--- src/rtl/arb_pkg.sv ---
// rtl/arb_pkg.sv - shared state/mode encodings and sizing helper for the N-way arbiter
package arb_pkg;

  typedef enum logic {
    ARB_IDLE = 1'b0,
    ARB_BUSY = 1'b1
  } arb_state_e;

  typedef enum logic {
    RR    = 1'b0,
    FIXED = 1'b1
  } arb_mode_e;

  // Index width for n items; never below 1 so single-bit selects stay legal.
  function automatic int clog2(input int n);
    int r;
    r = 1;
    while ((1 << r) < n) r++;
    return r;
  endfunction

endpackage

--- src/rtl/rr_pick.sv ---
// rtl/rr_pick.sv - rotating priority encoder: first set request at or after start, or lowest index when fixed
module rr_pick
  import arb_pkg::*;
#(
  parameter int NREQ = 4,
  parameter int IW   = clog2(NREQ)
) (
  input  logic [NREQ-1:0] req,
  input  logic [IW-1:0]   start,
  input  logic            fixed,
  output logic            found,
  output logic [IW-1:0]   idx
);

  logic [IW:0] k;

  // Walk from lowest to highest priority so the last hit is the winner.
  always_comb begin
    found = 1'b0;
    idx   = '0;
    k     = '0;
    for (int i = NREQ - 1; i >= 0; i--) begin
      if (fixed) begin
        k = (IW+1)'(i);
      end else begin
        k = {1'b0, start} + (IW+1)'(i);
        if (k >= (IW+1)'(NREQ)) k = k - (IW+1)'(NREQ);
      end
      if (req[k[IW-1:0]]) begin
        found = 1'b1;
        idx   = k[IW-1:0];
      end
    end
  end

endmodule

--- src/rtl/arbiter_rrn.sv ---
// rtl/arbiter_rrn.sv - N-requester bus arbiter with round-robin/fixed priority, owner-qualified finish and watchdog
module arbiter_rrn
  import arb_pkg::*;
#(
  parameter int NREQ    = 4,
  parameter int TIMEOUT = 0,
  parameter int TMR_W   = 16
) (
  input  logic                   clk,
  input  logic                   rst_n,
  input  logic [NREQ-1:0]        req,
  input  logic [NREQ-1:0]        finish,
  input  logic                   prio_mode,
  output logic [NREQ-1:0]        gnt,
  output logic [NREQ-1:0]        sel,
  output logic [clog2(NREQ)-1:0] owner,
  output logic                   busy,
  output logic                   timeout_err,
  output logic [clog2(NREQ)-1:0] err_id
);

  localparam int              IW       = clog2(NREQ);
  localparam logic [IW-1:0]   LAST_IDX = IW'(NREQ - 1);
  localparam logic [TMR_W-1:0] WD_LAST = TMR_W'(TIMEOUT - 1);
  localparam bit              WD_EN    = (TIMEOUT != 0);

  arb_state_e       state, state_nxt;
  logic [IW-1:0]    last;
  logic [IW-1:0]    start;
  logic [IW-1:0]    pick_idx;
  logic             pick_found;
  logic [NREQ-1:0]  pick_hot;
  logic             fixed_mode;
  logic             fin_own;
  logic             wd_fire;
  logic             rel;
  logic             ae;
  logic [TMR_W-1:0] timer;

  // Only the current owner may end its tenure; everyone else's finish is noise.
  assign fin_own    = finish[owner];
  assign wd_fire    = WD_EN && (state == ARB_BUSY) && (timer == WD_LAST) && !fin_own;
  assign rel        = (state == ARB_BUSY) && (fin_own || wd_fire);
  assign ae         = (state == ARB_IDLE) || rel;
  assign start      = (last == LAST_IDX) ? '0 : last + 1'b1;
  assign fixed_mode = (arb_mode_e'(prio_mode) == FIXED);
  assign busy       = (state == ARB_BUSY);

  rr_pick #(
    .NREQ (NREQ),
    .IW   (IW)
  ) u_pick (
    .req   (req),
    .start (start),
    .fixed (fixed_mode),
    .found (pick_found),
    .idx   (pick_idx)
  );

  always_comb begin
    pick_hot           = '0;
    pick_hot[pick_idx] = 1'b1;
  end

  always_comb begin
    state_nxt = state;
    gnt       = '0;
    if (ae) begin
      state_nxt = pick_found ? ARB_BUSY : ARB_IDLE;
      if (pick_found && rst_n) gnt = pick_hot;
    end
  end

  always_ff @(posedge clk or negedge rst_n) begin
    if (!rst_n) state <= ARB_IDLE;
    else        state <= state_nxt;
  end

  always_ff @(posedge clk or negedge rst_n) begin
    if (!rst_n) begin
      sel         <= '0;
      owner       <= '0;
      last        <= LAST_IDX;
      timer       <= '0;
      timeout_err <= 1'b0;
      err_id      <= '0;
    end else begin
      timeout_err <= wd_fire;
      if (wd_fire) err_id <= owner;
      if (ae) begin
        timer <= '0;
        if (pick_found) begin
          sel   <= pick_hot;
          owner <= pick_idx;
          last  <= pick_idx;
        end else begin
          sel <= '0;
        end
      end else if ((state == ARB_BUSY) && (timer != '1)) begin
        timer <= timer + 1'b1;
      end
    end
  end

endmodule

--- config.mk ---
export PLATFORM = asap7
export DESIGN_NAME = arbiter_rrn
export DESIGN_NICKNAME = d
export VERILOG_FILES = /design/src/rtl/arb_pkg.sv /design/src/rtl/rr_pick.sv /design/src/rtl/arbiter_rrn.sv
export SDC_FILE = /design/constraint.sdc
export NUM_CORES = 1
export LEC_CHECK = 0
export BUFFER_PORTS_ARGS = -buffer_cell BUFx2_ASAP7_75t_R
export CAP_MARGIN = 20
export CORE_UTILIZATION = 36
export CORNER = TC
export CTS_BUF_LIST = BUFx8_ASAP7_75t_R
export DETAILED_ROUTE_END_ITERATION = 8
export GPL_ROUTABILITY_DRIVEN = 0
export GPL_TIMING_DRIVEN = 0
export PLACE_DENSITY_LB_ADDON = 0.25
export SETUP_SLACK_MARGIN = 15.0
export SYNTH_ARGS = -nofsm -noshare
export SYNTH_HDL_FRONTEND = slang
export SYNTH_SLANG_ARGS = --single-unit
--- constraint.sdc ---
# times in ps, capacitances in fF
create_clock -name clk -period 320 [get_ports clk]
set_clock_uncertainty 10 [all_clocks]
set_input_delay 64 -clock clk [delete_from_list [all_inputs] [get_ports clk]]
set_output_delay 64 -clock clk [all_outputs]
set_load 2 [all_outputs]
==> impl_table.tex, run 1 <==
\begin{tabular}{lr}
\hline
Metric & Value \\
\hline
\multicolumn{2}{l}{\textbf{Flow run}} \\
Number of max-cap violations & 0 \\
\multicolumn{2}{l}{\textbf{Route}} \\
M4 wire length & 19 um \\
Detailed-route wire length per cell & 1.30 um \\
Final antenna-violating net count & 0 \\
DRC violation count after routing & 0 \\
DRT iter0 DRCs & 30 \\
M3 Wirelength & 109 um \\
Routed vias/inst & 5.66 \\
M2 routed wirelength after detailed routing & 80 um \\
Pre-Repair DR Iteration Count & 2 \\
Total Routed Length & 224 um \\
Number of vias in the routed layout & 973 \\
\multicolumn{2}{l}{\textbf{GRT}} \\
Via count of the first global-routing pass & 937 \\
Final global-route overflow total & 0 \\
Overall routing resource usage & 5.07\% \\
Global-route wire length before repair & 387 um \\
Pin count of the biggest net entering global routing & 13 \\
\multicolumn{2}{l}{\textbf{Die}} \\
Total number of placement rows & 21 \\
Width of the chip & 7.76 um \\
Effective utilization at floorplan & 36.7\% \\
Die Y & 7.76 um \\
Die area & 60.1 sq um \\
Number of primary I/O pins & 25 \\
Placeable Area & 32.5 sq um \\
\multicolumn{2}{l}{\textbf{Layout}} \\
Commonest cells after routing, fill and taps aside & BUFx2 (19), INVx1 (15), OA21x2 (10) \\
Most common cell after layout, fill and taps aside & BUFx2 \\
Fraction of layout instances using a drive strength above 1 & 44.6\% \\
Filler cell count & 197 \\
Final std cells w/o fill & 172 \\
Layout-stage area growth over the synthesis result & 31.7\% \\
Antenna Cells & 0 \\
Final-stage net count & 142 \\
\multicolumn{2}{l}{\textbf{Setup path}} \\
Data arrival time at the worst-slack endpoint & 330 ps \\
Worst endpoint required time & 246 ps \\
Highest fanout seen on the critical path & 10 \\
Kind of end point of the critical path & output pin \\
Start-to-end type of the worst setup path & reg2out \\
Worst Setup Start Kind & flip-flop \\
\multicolumn{2}{l}{\textbf{STA}} \\
Worst Setup Slack, final & -84.0 ps \\
Highest attainable clock frequency & 2.47 GHz \\
Final hold viol count & 0 \\
Worst-Margin Slew & 87.4 ps \\
Period utilisation layout & 126\% \\
Final setup viols & 4 \\
Worst-case headroom to the max-slew limit & 72.7\% \\
Final number of max-transition violations & 0 \\
RSZ-0062 raised after global routing & true \\
Min cycle time layout & 404 ps \\
\multicolumn{2}{l}{\textbf{CTS}} \\
Htree depth & 1 \\
Number of buffers on the longest clock path & 2 \\
Master cell of the clock root buffer & BUFx8 \\
Clock net sink count & 9 \\
Post-CTS Hold Fix Bufs & 0 \\
Clock tree from TritonCTS & built \\
TritonCTS Buffers & 3 \\
Setup repair bufs after CTS & 0 \\
Clock latency on the worst-skew pair & 42 ps \\
Post-CTS clock slew at the launch and capture registers of the worst setup and hold paths & 11 ps \\
\multicolumn{2}{l}{\textbf{Placed design}} \\
Count of input and output buffers & 19 \\
Placed cells & 168 \\
Detailed Place HPWL & 182 um \\
\multicolumn{2}{l}{\textbf{Synthesis}} \\
Sequential area share after synthesis & 28.6\% \\
Number of register bits inferred by synthesis & 9 \\
Number of unique standard cell types used by synthesis & 30 \\
Area of the mapped netlist & 11.9 sq um \\
Instance count of the mapped netlist & 97 \\
Ys Warns & 1 \\
Average cell area after synthesis & 0.123 sq um \\
\multicolumn{2}{l}{\textbf{Power and ir drop}} \\
Part of the total power dissipated in the clock network & 14.2\% \\
Fraction of power spent switching nets & 40.9\% \\
Design internal power & 0.000185 W \\
Leak & 11.6 nW \\
Power per standard cell area & 20000 nW/um\^{}2 \\
Fraction of power consumed by combinational cells & 65.7\% \\
Post-layout power & 0.000314 W \\
Reported net switching power & 0.000128 W \\
Sequential cell fraction of total power & 20.1\% \\
Worst supply voltage drop on vdd & 0.00941 V \\
\multicolumn{2}{l}{\textbf{Status}} \\
Failing checks & negative setup slack \\
Run status & finished, violations left \\
\multicolumn{2}{l}{\textbf{Hold path}} \\
Type of the most critical hold path & in2async \\
\hline
\end{tabular}
-- synth_stat cells --
cell	count	share of area, %
INVx2	1	0.49
INVx3	1	0.61
OR3x1	1	0.73
AO21x1	3	2.2
NOR3x1	2	2.7
DFFASRHQNx1	9	29
OA21x2	10	8.6
AO32x1	2	2.0
OR2x2	2	1.5
AND4x1	4	3.4
NAND2x1	8	5.9
OAI22x1	3	3.7
TIELOx1	1	0.37
OA211x2	3	2.9
AND2x4	1	1.2
AND2x2	6	4.4
OR4x1	2	1.7
AOI221x1	1	1.7
AO22x2	2	2.4
OR5x1	1	0.98
AND3x1	2	1.5
BUFx6f	4	4.9
OAI21x1	4	3.9
AO211x2	1	2.0
BUFx4f	1	0.98
INVx1	14	5.1
TIEHIx1	1	0.37
NOR2x2	1	1.2
BUFx2	3	1.8
NOR2x1	3	2.2
-- metrics by stage --
| stage | hold slack, ps | utilization (%) | instance area [sq um] | setup TNS, ps | setup WS, ps |
|---|---|---|---|---|---|
| floorplan | 27.3 | - | 12.5 | -31.9 | -10.5 |
| global placement | 47.0 | 46.5 | 15.1 | -148 | -40.2 |
| detailed placement | 47.2 | 46.5 | 15.1 | -152 | -40.9 |
| CTS | 15.0 | 48.3 | 15.7 | -332 | -86.2 |
| global route | 15.2 | 48.4 | 15.7 | -362 | -94.4 |
| finish | 15.3 | 48.4 | 15.7 | -324 | -84.0 |
-- critical path: stages (launching register included) --
cell and delay [ps]:
DFFASRHQNx1 59, BUFx6f 29, NOR2x2 16, AOI221x1 18, OA211x2 42, AO211x2 25, AO32x1 32, BUFx6f 24
AND4x1 18, BUFx2 21
-- logic make-up (layout without fill, tap and decap cells) --
| kind of cell | count (synthesis) | count (layout) | synth area share (%) |
|---|---|---|---|
| buffers and inverters | 24 | 47 | 13.9 |
| other | 2 | 12 | 0.733 |
| AND/OR/NAND/NOR | 33 | 33 | 27.4 |
| flip-flops | 9 | 9 | 28.6 |
| AO/OA/AOI/OAI | 29 | 29 | 29.3 |
-- metal layers --
| layer | GRT usage, % | up-vias | part of all wire (%) |
|---|---|---|---|
| M1 | - | 382 | - |
| M2 | 10.3 | 508 | 36 |
| M6 | 0 | 0 | 0 |
| M7 | 0 | - | 0 |
| M3 | 9.65 | 62 | 49 |
| M4 | 2.59 | 21 | 8.5 |
| M5 | 2.54 | 0 | 6.7 |
-- final cells by class --
cell class                      instances  area (sq um)  area share [%]
Tie cell                               12         0.525            3.34
Inverter                               16         0.802            5.11
Clock buffer                            3         0.525            3.34
Sequential cell                         9          3.41            21.7
Buffer                                  8         0.919            5.85
Tap cell                               42          1.22            7.80
Clock inverter                          1        0.0437           0.279
Multi-Input combinational cell         62          6.82            43.5
Timing Repair Buffer                   19          1.43            9.10
-- registers in the layout (all words and copies together), names as in the netlist --
signal,flops
sel,4
last,2
owner,2
busy,1
-- power groups by stage --
stage / combinational, W / clock (W) / sequential (W)
after floorplan: 0.000174 / 0 / 0.0000627
after global placement: 0.000205 / 0 / 0.0000633
after detailed placement: 0.000206 / 0 / 0.0000638
after CTS: 0.000207 / 0.0000451 / 0.0000632
after global routing: 0.000216 / 0.0000466 / 0.0000642
final: 0.000206 / 0.0000446 / 0.0000631
-- path summary, 6_finish.rpt --
kind                       slack [ps]     from  cells past startpoint       to
setup reg to reg                   22  last[0]                      7  last[1]
hold / removal                     15    rst_n                      1   sel[0]
setup / recovery                  -84  last[0]                      9   gnt[1]
hold reg to reg                    47   sel[2]                      1   sel[2]
max in group asynchronous         252    rst_n                      1  last[1]
min in group clk                   47   sel[2]                      1   sel[2]
-- timing repair --
item                       4_1_cts  5_1_grt
pin swaps                        0        0
setup endpoints to repair        4        5
gates resized for setup          2        1
Note: power is estimated with default switching activity, not from simulation.
==> run 2, diff against run 1 <==
REMOVE_ABC_BUFFERS = 1   (was default)
==> impl_table.tex, run 2 (synthesized netlist as in run 1, its figures left out) <==
\begin{tabular}{lr}
\hline
Metric & Value \\
\hline
\multicolumn{2}{l}{\textbf{Layout}} \\
Most common cell after layout, fill and taps aside & BUFx2 \\
Final std cells w/o fill & 171 (-0.58\%) \\
Final-stage net count & 141 (-0.70\%) \\
Layout Cell Area excl Fill & 15.4 sq um (-1.7\%) \\
Combined area of the multi-input logic cells & 6.84 sq um (+0.21\%) \\
Top register by number of flip-flops & sel \\
Layout-stage area growth over the synthesis result & 29.5\% \\
Fraction of layout instances using a drive strength above 1 & 45.7\% (+1.1 points) \\
Filler cell count & 180 (-8.6\%) \\
Flip-flop count of the largest register, all copies and words added & 4 (unchanged) \\
Total area of sequential cells & 3.41 sq um (unchanged) \\
Antenna Cells & 0 (unchanged) \\
Largest registers ranked by flip-flop count & sel (4), last (2), owner (2) \\
Commonest cells after routing, fill and taps aside & BUFx2 (18), INVx1 (15), OA21x2 (10) \\
\multicolumn{2}{l}{\textbf{Flow run}} \\
Number of max-cap violations & 0 (unchanged) \\
\multicolumn{2}{l}{\textbf{Setup path}} \\
Startpoint of the most critical register-to-register path & last[0] \\
Worst Setup Start Kind & flip-flop \\
Endpoint of the most critical register-to-register path & sel[0] \\
Worst setup path endpoint & gnt[1] \\
Kind of end point of the critical path & output pin \\
Worst endpoint required time & 246 ps (about the same) \\
CP Launch Point & last[0] \\
Reg2Reg Setup Slack & 6 ps (-17 ps) \\
Master of the slowest instance on the critical path & DFFASRHQNx1 \\
Stage delay of the slowest cell on the critical path & 59 ps (about the same) \\
Data arrival time at the worst-slack endpoint & 329 ps (about the same) \\
Highest fanout seen on the critical path & 10 (unchanged) \\
Series of cell instances along the critical path & BUFx6f, NOR2x2, AOI221x1, OA211x2, AO211x2, AO32x2, AND4x1, BUFx2 \\
Start-to-end type of the worst setup path & reg2out \\
Worst Reg2Reg Path Length in Cells & 8 (+1) \\
\multicolumn{2}{l}{\textbf{Power and ir drop}} \\
Sequential cell fraction of total power & 19.8\% (-0.3 points) \\
Fraction of power consumed by combinational cells & 65.9\% (+0.2 points) \\
Worst supply voltage drop on vdd & 0.0123 V (+30\%) \\
Reported net switching power & 0.000130 W (+1.3\%) \\
Fraction of power spent switching nets & 40.9\% (about the same) \\
Leak & 11.0 nW (-5.2\%) \\
Part of the total power dissipated in the clock network & 14.3\% (about the same) \\
Design internal power & 0.000187 W (+1.2\%) \\
Power per standard cell area & 20500 nW/um\^{}2 (+2.9\%) \\
\multicolumn{2}{l}{\textbf{CTS}} \\
Post-CTS Hold Fix Bufs & 0 (unchanged) \\
Clock latency on the worst-skew pair & 42 ps (about the same) \\
Number of buffers on the longest clock path & 2 (unchanged) \\
Post-CTS clock slew at the launch and capture registers of the worst setup and hold paths & 11 ps (about the same) \\
Clock net sink count & 9 (unchanged) \\
Clock tree from TritonCTS & built \\
Master cell of the clock root buffer & BUFx8 \\
Htree depth & 1 (unchanged) \\
TritonCTS Buffers & 3 (unchanged) \\
\multicolumn{2}{l}{\textbf{Die}} \\
Effective utilization at floorplan & 36.7\% (unchanged) \\
Total number of placement rows & 21 (unchanged) \\
Number of primary I/O pins & 25 (unchanged) \\
Die Y & 7.76 um (unchanged) \\
Die area & 60.1 sq um (unchanged) \\
Width of the chip & 7.76 um (unchanged) \\
Placeable Area & 32.5 sq um (unchanged) \\
\multicolumn{2}{l}{\textbf{Placed design}} \\
Placed cells & 162 (-3.6\%) \\
Detailed Place HPWL & 176 um (-3.6\%) \\
Placed Area & 14.2 sq um (-5.9\%) \\
Count of input and output buffers & 21 (+2) \\
\multicolumn{2}{l}{\textbf{Route}} \\
DRT iter0 DRCs & 14 (-53\%) \\
Detailed-route wire length per cell & 1.29 um (-1.2\%) \\
Number of vias in the routed layout & 958 (-1.5\%) \\
DRC violation count after routing & 0 (unchanged) \\
Routed vias/inst & 5.60 (-0.97\%) \\
Pre-Repair DR Iteration Count & 2 (unchanged) \\
Final antenna-violating net count & 0 (unchanged) \\
Total Routed Length & 220 um (-1.8\%) \\
\multicolumn{2}{l}{\textbf{STA}} \\
Worst Setup Slack, final & -83.0 ps (+1.08 ps) \\
Period utilisation layout & 126\% (-0.34 points) \\
Final setup viols & 4 (unchanged) \\
Final hold viol count & 0 (unchanged) \\
Worst-Margin Slew & 86.5 ps (-0.890 ps) \\
Final number of max-transition violations & 0 (unchanged) \\
RSZ-0062 raised after global routing & true \\
Worst-case headroom to the max-slew limit & 73.0\% (+0.28 points) \\
Highest attainable clock frequency & 2.48 GHz (+0.27\%) \\
Min cycle time layout & 403 ps (-1.08 ps) \\
\multicolumn{2}{l}{\textbf{Status}} \\
Run status & finished, violations left \\
Failing checks & negative setup slack \\
\multicolumn{2}{l}{\textbf{GRT}} \\
Final global-route overflow total & 0 (unchanged) \\
Overall routing resource usage & 5.08\% (+0.015 points) \\
Via count of the first global-routing pass & 955 (+1.9\%) \\
Pin count of the biggest net entering global routing & 13 (unchanged) \\
Global-route wire length before repair & 398 um (+2.8\%) \\
\multicolumn{2}{l}{\textbf{Hold path}} \\
Type of the most critical hold path & in2async \\
\hline
\end{tabular}
[run 2: metal layers]
layer,up-vias,global-route usage [%],wire length (um)
M1,380,-,-
M2,519,10.5,82
M3,44,10.5,103
M4,15,2.24,23
M5,0,1.60,11
M6,0,0,0
M7,-,0,0
[run 2: what timing repair did]
item | CTS | global route
pin swaps | 2 | 2
gates resized for setup | 5 | 0
setup buffers | 4 | 1
cloned | 0 | 0
hold endpoints to repair | 0 | 0
setup endpoints to repair | 12 | 8
[run 2: power by group through the flow]
stage	clock network, W	logic, W	registers, W
floorplan	0	0.000144	0.0000730
global placement	0	0.000174	0.0000754
CTS	0.0000459	0.000209	0.0000629
detailed placement	0	0.000175	0.0000759
finish	0.0000454	0.000209	0.0000628
global route	0.0000473	0.000220	0.0000643
[run 2: through the flow]
stage	setup slack [ps]	TNS (ps)	hold WS, ps	util (%)	total power, W
5_1_grt	-91.8	-351	15.5	47.6	0.000332
2_1_floorplan	-54.8	-194	27.3	-	0.000217
3_5_place_dp	-92.1	-497	48.0	43.8	0.000251
4_1_cts	-81.5	-314	15.3	47.3	0.000318
6_report	-83.0	-314	14.3	47.6	0.000317
3_3_place_gp	-90.9	-487	46.9	43.8	0.000250
[run 2: cell type report]
| cell class | instances | area share (%) |
|---|---|---|
| Multi-Input combinational cell | 62 | 44.3 |
| Inverter | 16 | 4.82 |
| Tap cell | 42 | 7.93 |
| Clock buffer | 3 | 3.40 |
| Sequential cell | 9 | 22.1 |
| Tie cell | 12 | 3.40 |
| Clock inverter | 1 | 0.283 |
| Timing Repair Buffer | 26 | 13.8 |
[run 2: worst max-delay path, delay by kind of cell (launching register included)]
kind	cells	cell delay, ps
AOI/OAI and AO/OA	4	135
DFF	1	59
buffers and inverters	2	48
and+or+nand+nor	2	41
[run 2: worst min path at each step]
stage	slack (ps)	from	cells after the start	end
after detailed placement	48	sel[0]	1	sel[0]
final	14	rst_n	1	sel[0]
after global placement	47	sel[2]	1	sel[2]
after floorplan	27	rst_n	0	last[0]
after CTS	15	rst_n	1	sel[0]
after global routing	16	rst_n	1	sel[0]
==> run 3, diff against run 2 <==
ABC_AREA = 1   (was default)
BUFFER_PORTS_ARGS = default   (was -buffer_cell BUFx2_ASAP7_75t_R)
DONT_BUFFER_PORTS = 1   (was default)
==> impl_table.tex, run 3 <==
\begin{tabular}{lr}
\hline
Metric & Value \\
\hline
\multicolumn{2}{l}{\textbf{Status}} \\
Run status & finished, violations left \\
Failing checks & negative setup slack \\
\multicolumn{2}{l}{\textbf{CTS}} \\
Clock net sink count & 9 (unchanged) \\
TritonCTS Buffers & 3 (unchanged) \\
Htree depth & 1 (unchanged) \\
Post-CTS clock slew at the launch and capture registers of the worst setup and hold paths & 11 ps (about the same) \\
Clock tree from TritonCTS & built \\
Clock latency on the worst-skew pair & 42 ps (about the same) \\
Master cell of the clock root buffer & BUFx8 \\
Number of buffers on the longest clock path & 2 (unchanged) \\
\multicolumn{2}{l}{\textbf{Synthesis}} \\
Most instantiated flip-flop cell in the synthesis netlist & DFFASRHQNx1 \\
Sequential area share after synthesis & 23.6\% (-5.0 points) \\
Top-area cell type share of the netlist area & 23.6\% (-5.0 points) \\
Number of register bits inferred by synthesis & 9 (unchanged) \\
Dominant cell by count in the synthesized netlist & NAND2x1 \\
FFs w/ async S/R, synth & 100\% (unchanged) \\
Commonest cells in the synthesized netlist & NAND2x1 (21), NOR2x1 (14), OAI21x1 (12) \\
Number of unique standard cell types used by synthesis & 28 (-6.7\%) \\
Average cell area after synthesis & 0.123 sq um (+0.45\%) \\
Ys Warns & 1 (unchanged) \\
Area share of and/or/nand/nor cells after synthesis & 39.9\% (+12 points) \\
XOR/XNOR Fraction of Synth Area & 2.32\% (+2.3 points) \\
Main combinational cell family by area after synthesis & simple AND/OR/NAND/NOR gates \\
Instance count of the mapped netlist & 117 (+21\%) \\
Adder-cell share of the synthesized area & 0\% (unchanged) \\
Top cell type by total area after synthesis & DFFASRHQNx1 \\
Area of the mapped netlist & 14.4 sq um (+21\%) \\
Largest cells by area after synthesis & DFFASRHQNx1 (24\%), NAND2x1 (13\%), NAND2x2 (10\%) \\
Compound-gate portion of the synthesized area & 22.0\% (-7.3 points) \\
\multicolumn{2}{l}{\textbf{Setup path}} \\
Master of the slowest instance on the critical path & DFFASRHQNx1 \\
Kind of end point of the critical path & output pin \\
Start-to-end type of the worst setup path & reg2out \\
Most used cell, CP & NAND2x1 \\
Series of cell instances along the critical path & BUFx6f, XNOR2x2, NOR2x2, NAND2x1, NAND2x1, AOI21x1, AND2x2, OAI21x1, NOR2x1 \\
Data arrival time at the worst-slack endpoint & 304 ps (-25 ps) \\
Worst endpoint required time & 246 ps (about the same) \\
Worst Setup Start Kind & flip-flop \\
Stage delay of the slowest cell on the critical path & 58 ps (about the same) \\
Highest fanout seen on the critical path & 7 (-3) \\
\multicolumn{2}{l}{\textbf{Route}} \\
DRT iter0 DRCs & 18 (+4) \\
Routed vias/inst & 5.39 (-3.7\%) \\
Pre-Repair DR Iteration Count & 2 (unchanged) \\
DRC violation count after routing & 0 (unchanged) \\
Total Routed Length & 246 um (+12\%) \\
Detailed-route wire length per cell & 1.33 um (+3.4\%) \\
Final antenna-violating net count & 0 (unchanged) \\
Number of vias in the routed layout & 998 (+4.2\%) \\
\multicolumn{2}{l}{\textbf{Placed design}} \\
Count of input and output buffers & 0 (-100\%) \\
Detailed Place HPWL & 205 um (+17\%) \\
Placed Area & 15.5 sq um (+8.8\%) \\
\multicolumn{2}{l}{\textbf{Layout}} \\
Antenna Cells & 0 (unchanged) \\
Largest registers ranked by flip-flop count & sel (4), last (2), owner (2) \\
Fraction of layout instances using a drive strength above 1 & 36.7\% (-9.0 points) \\
Layout Cell Area excl Fill & 17.6 sq um (+14\%) \\
Layout-stage area growth over the synthesis result & 22.0\% \\
Most common cell after layout, fill and taps aside & NAND2x1 \\
Final-stage net count & 151 (+7.1\%) \\
Flip-flop count of the largest register, all copies and words added & 4 (unchanged) \\
Commonest cells after routing, fill and taps aside & NAND2x1 (18), NAND2x2 (13), NOR2x1 (13) \\
Top register by number of flip-flops & sel \\
\multicolumn{2}{l}{\textbf{STA}} \\
Final setup viols & 4 (unchanged) \\
Worst Setup Slack, final & -57.8 ps (+25.1 ps) \\
RSZ-0062 raised after global routing & true \\
Final Hold Slack & 13.1 ps (-1.29 ps) \\
Setup total negative slack & -214 ps (+100 ps) \\
Highest attainable clock frequency & 2.65 GHz (+6.7\%) \\
Final hold viol count & 0 (unchanged) \\
Min cycle time layout & 378 ps (-25.1 ps) \\
Final number of max-transition violations & 0 (unchanged) \\
Period utilisation layout & 118\% (-7.9 points) \\
Worst-Margin Slew & 61.1 ps (-25.5 ps) \\
Worst-case headroom to the max-slew limit & 80.9\% (+8.0 points) \\
\multicolumn{2}{l}{\textbf{GRT}} \\
Global-route wire length before repair & 404 um (+1.5\%) \\
Pin count of the biggest net entering global routing & 10 (-3) \\
Final global-route overflow total & 0 (unchanged) \\
Via count of the first global-routing pass & 957 (+0.21\%) \\
Overall routing resource usage & 4.61\% (-0.48 points) \\
\multicolumn{2}{l}{\textbf{Die}} \\
Die area & 69.5 sq um (+16\%) \\
Total number of placement rows & 23 (+9.5\%) \\
Placeable Area & 38.9 sq um (+20\%) \\
Die Y & 8.34 um (+7.5\%) \\
Number of primary I/O pins & 25 (unchanged) \\
Width of the chip & 8.34 um (+7.5\%) \\
Effective utilization at floorplan & 37.1\% (+0.40 points) \\
\multicolumn{2}{l}{\textbf{Power and ir drop}} \\
Leak & 11.8 nW (+7.8\%) \\
Worst supply voltage drop on vdd & 0.00653 V (-47\%) \\
Power per standard cell area & 22300 nW/um\^{}2 (+8.5\%) \\
Post-layout power & 0.000393 W (+24\%) \\
\multicolumn{2}{l}{\textbf{Hold path}} \\
Type of the most critical hold path & in2async \\
\multicolumn{2}{l}{\textbf{Flow run}} \\
Number of max-cap violations & 0 (unchanged) \\
\hline
\end{tabular}
[run 3: cell types whose count changed after synthesis, sizes merged, moves of 3 or more]
cell / delta
NOR2: +11
OA211: -3
NAND3: +3
AND4: -4
OAI22: -3
AND2: -5
AOI21: +7
OA21: -4
OAI21: +8
NAND2: +23
[run 3: critical path: cells and delay by family, from the launching register on]
family | cells | cell delay (ps)
simple gates | 5 | 100
flops | 1 | 58
compound gates | 2 | 38
xor+xnor | 1 | 34
buf+inv | 1 | 28
[run 3: power breakdown]
part / leakage (nW) / internal (W) / total (W) / switching [W]
sequential: 1.55 / 0.0000576 / 0.0000675 / 0.00000991
clock: 0.742 / 0.0000322 / 0.0000445 / 0.0000124
combinational: 9.53 / 0.000115 / 0.000281 / 0.000166
total: 11.8 / 0.000205 / 0.000393 / 0.000188
[run 3: path summary, 6_finish.rpt]
check | start | end | slack (ps) | cells past startpoint
max | last[0] | gnt[3] | -58 | 9
min reg2reg | sel[1] | sel[1] | 69 | 3
max in group asynchronous | rst_n | last[0] | 258 | 1
min | rst_n | sel[1] | 13 | 1
max reg2reg | last[0] | sel[2] | 8 | 11
min in group clk | prio_mode | sel[0] | 62 | 5
[run 3: layout make-up]
cell class | count | area, sq um
timing repair buffer | 14 | 1.33
clock inverter | 1 | 0.0437
tie | 12 | 0.525
fill | 218 | 21.3
clock buffer | 3 | 0.525
multi-input combinational | 85 | 9.52
tap | 46 | 1.34
inverter | 15 | 0.933
sequential | 9 | 3.41
[run 3: cells by family after synthesis]
logic type	count (synthesis)
XOR/XNOR	2
buffers and inverters	21
other	2
AO/OA/AOI/OAI	28
AND/OR/NAND/NOR	55
flip-flops	9
[run 3: timing repair]
item,CTS,global route
hold endpoints to repair,9,0
hold buffers,1,0
gates cloned,0,0
gates resized for setup,3,5
pin swaps,17,20
endpoints found under the setup margin,12,8
setup buffers,9,5
[run 3: layer usage]
metal / wire (um) / share of wire (%) / GRT usage, % / up-vias
M7: 0 / 0 / 0 / -
M6: 0 / 0 / 0 / 0
M5: 17 / 6.9 / 1.72 / 0
M4: 21 / 8.5 / 2.00 / 15
M3: 121 / 49 / 9.47 / 48
M2: 85 / 35 / 9.26 / 541
M1: - / - / - / 394
[run 3: metrics by stage]
stage	util, %	instances	worst slack, ps
after floorplan	-	121	-39.3
after global placement	39.7	167	-58.2
after detailed placement	39.7	167	-61.9
after CTS	43.8	181	-60.7
after global routing	45.3	185	-67.6
final	45.3	185	-57.8
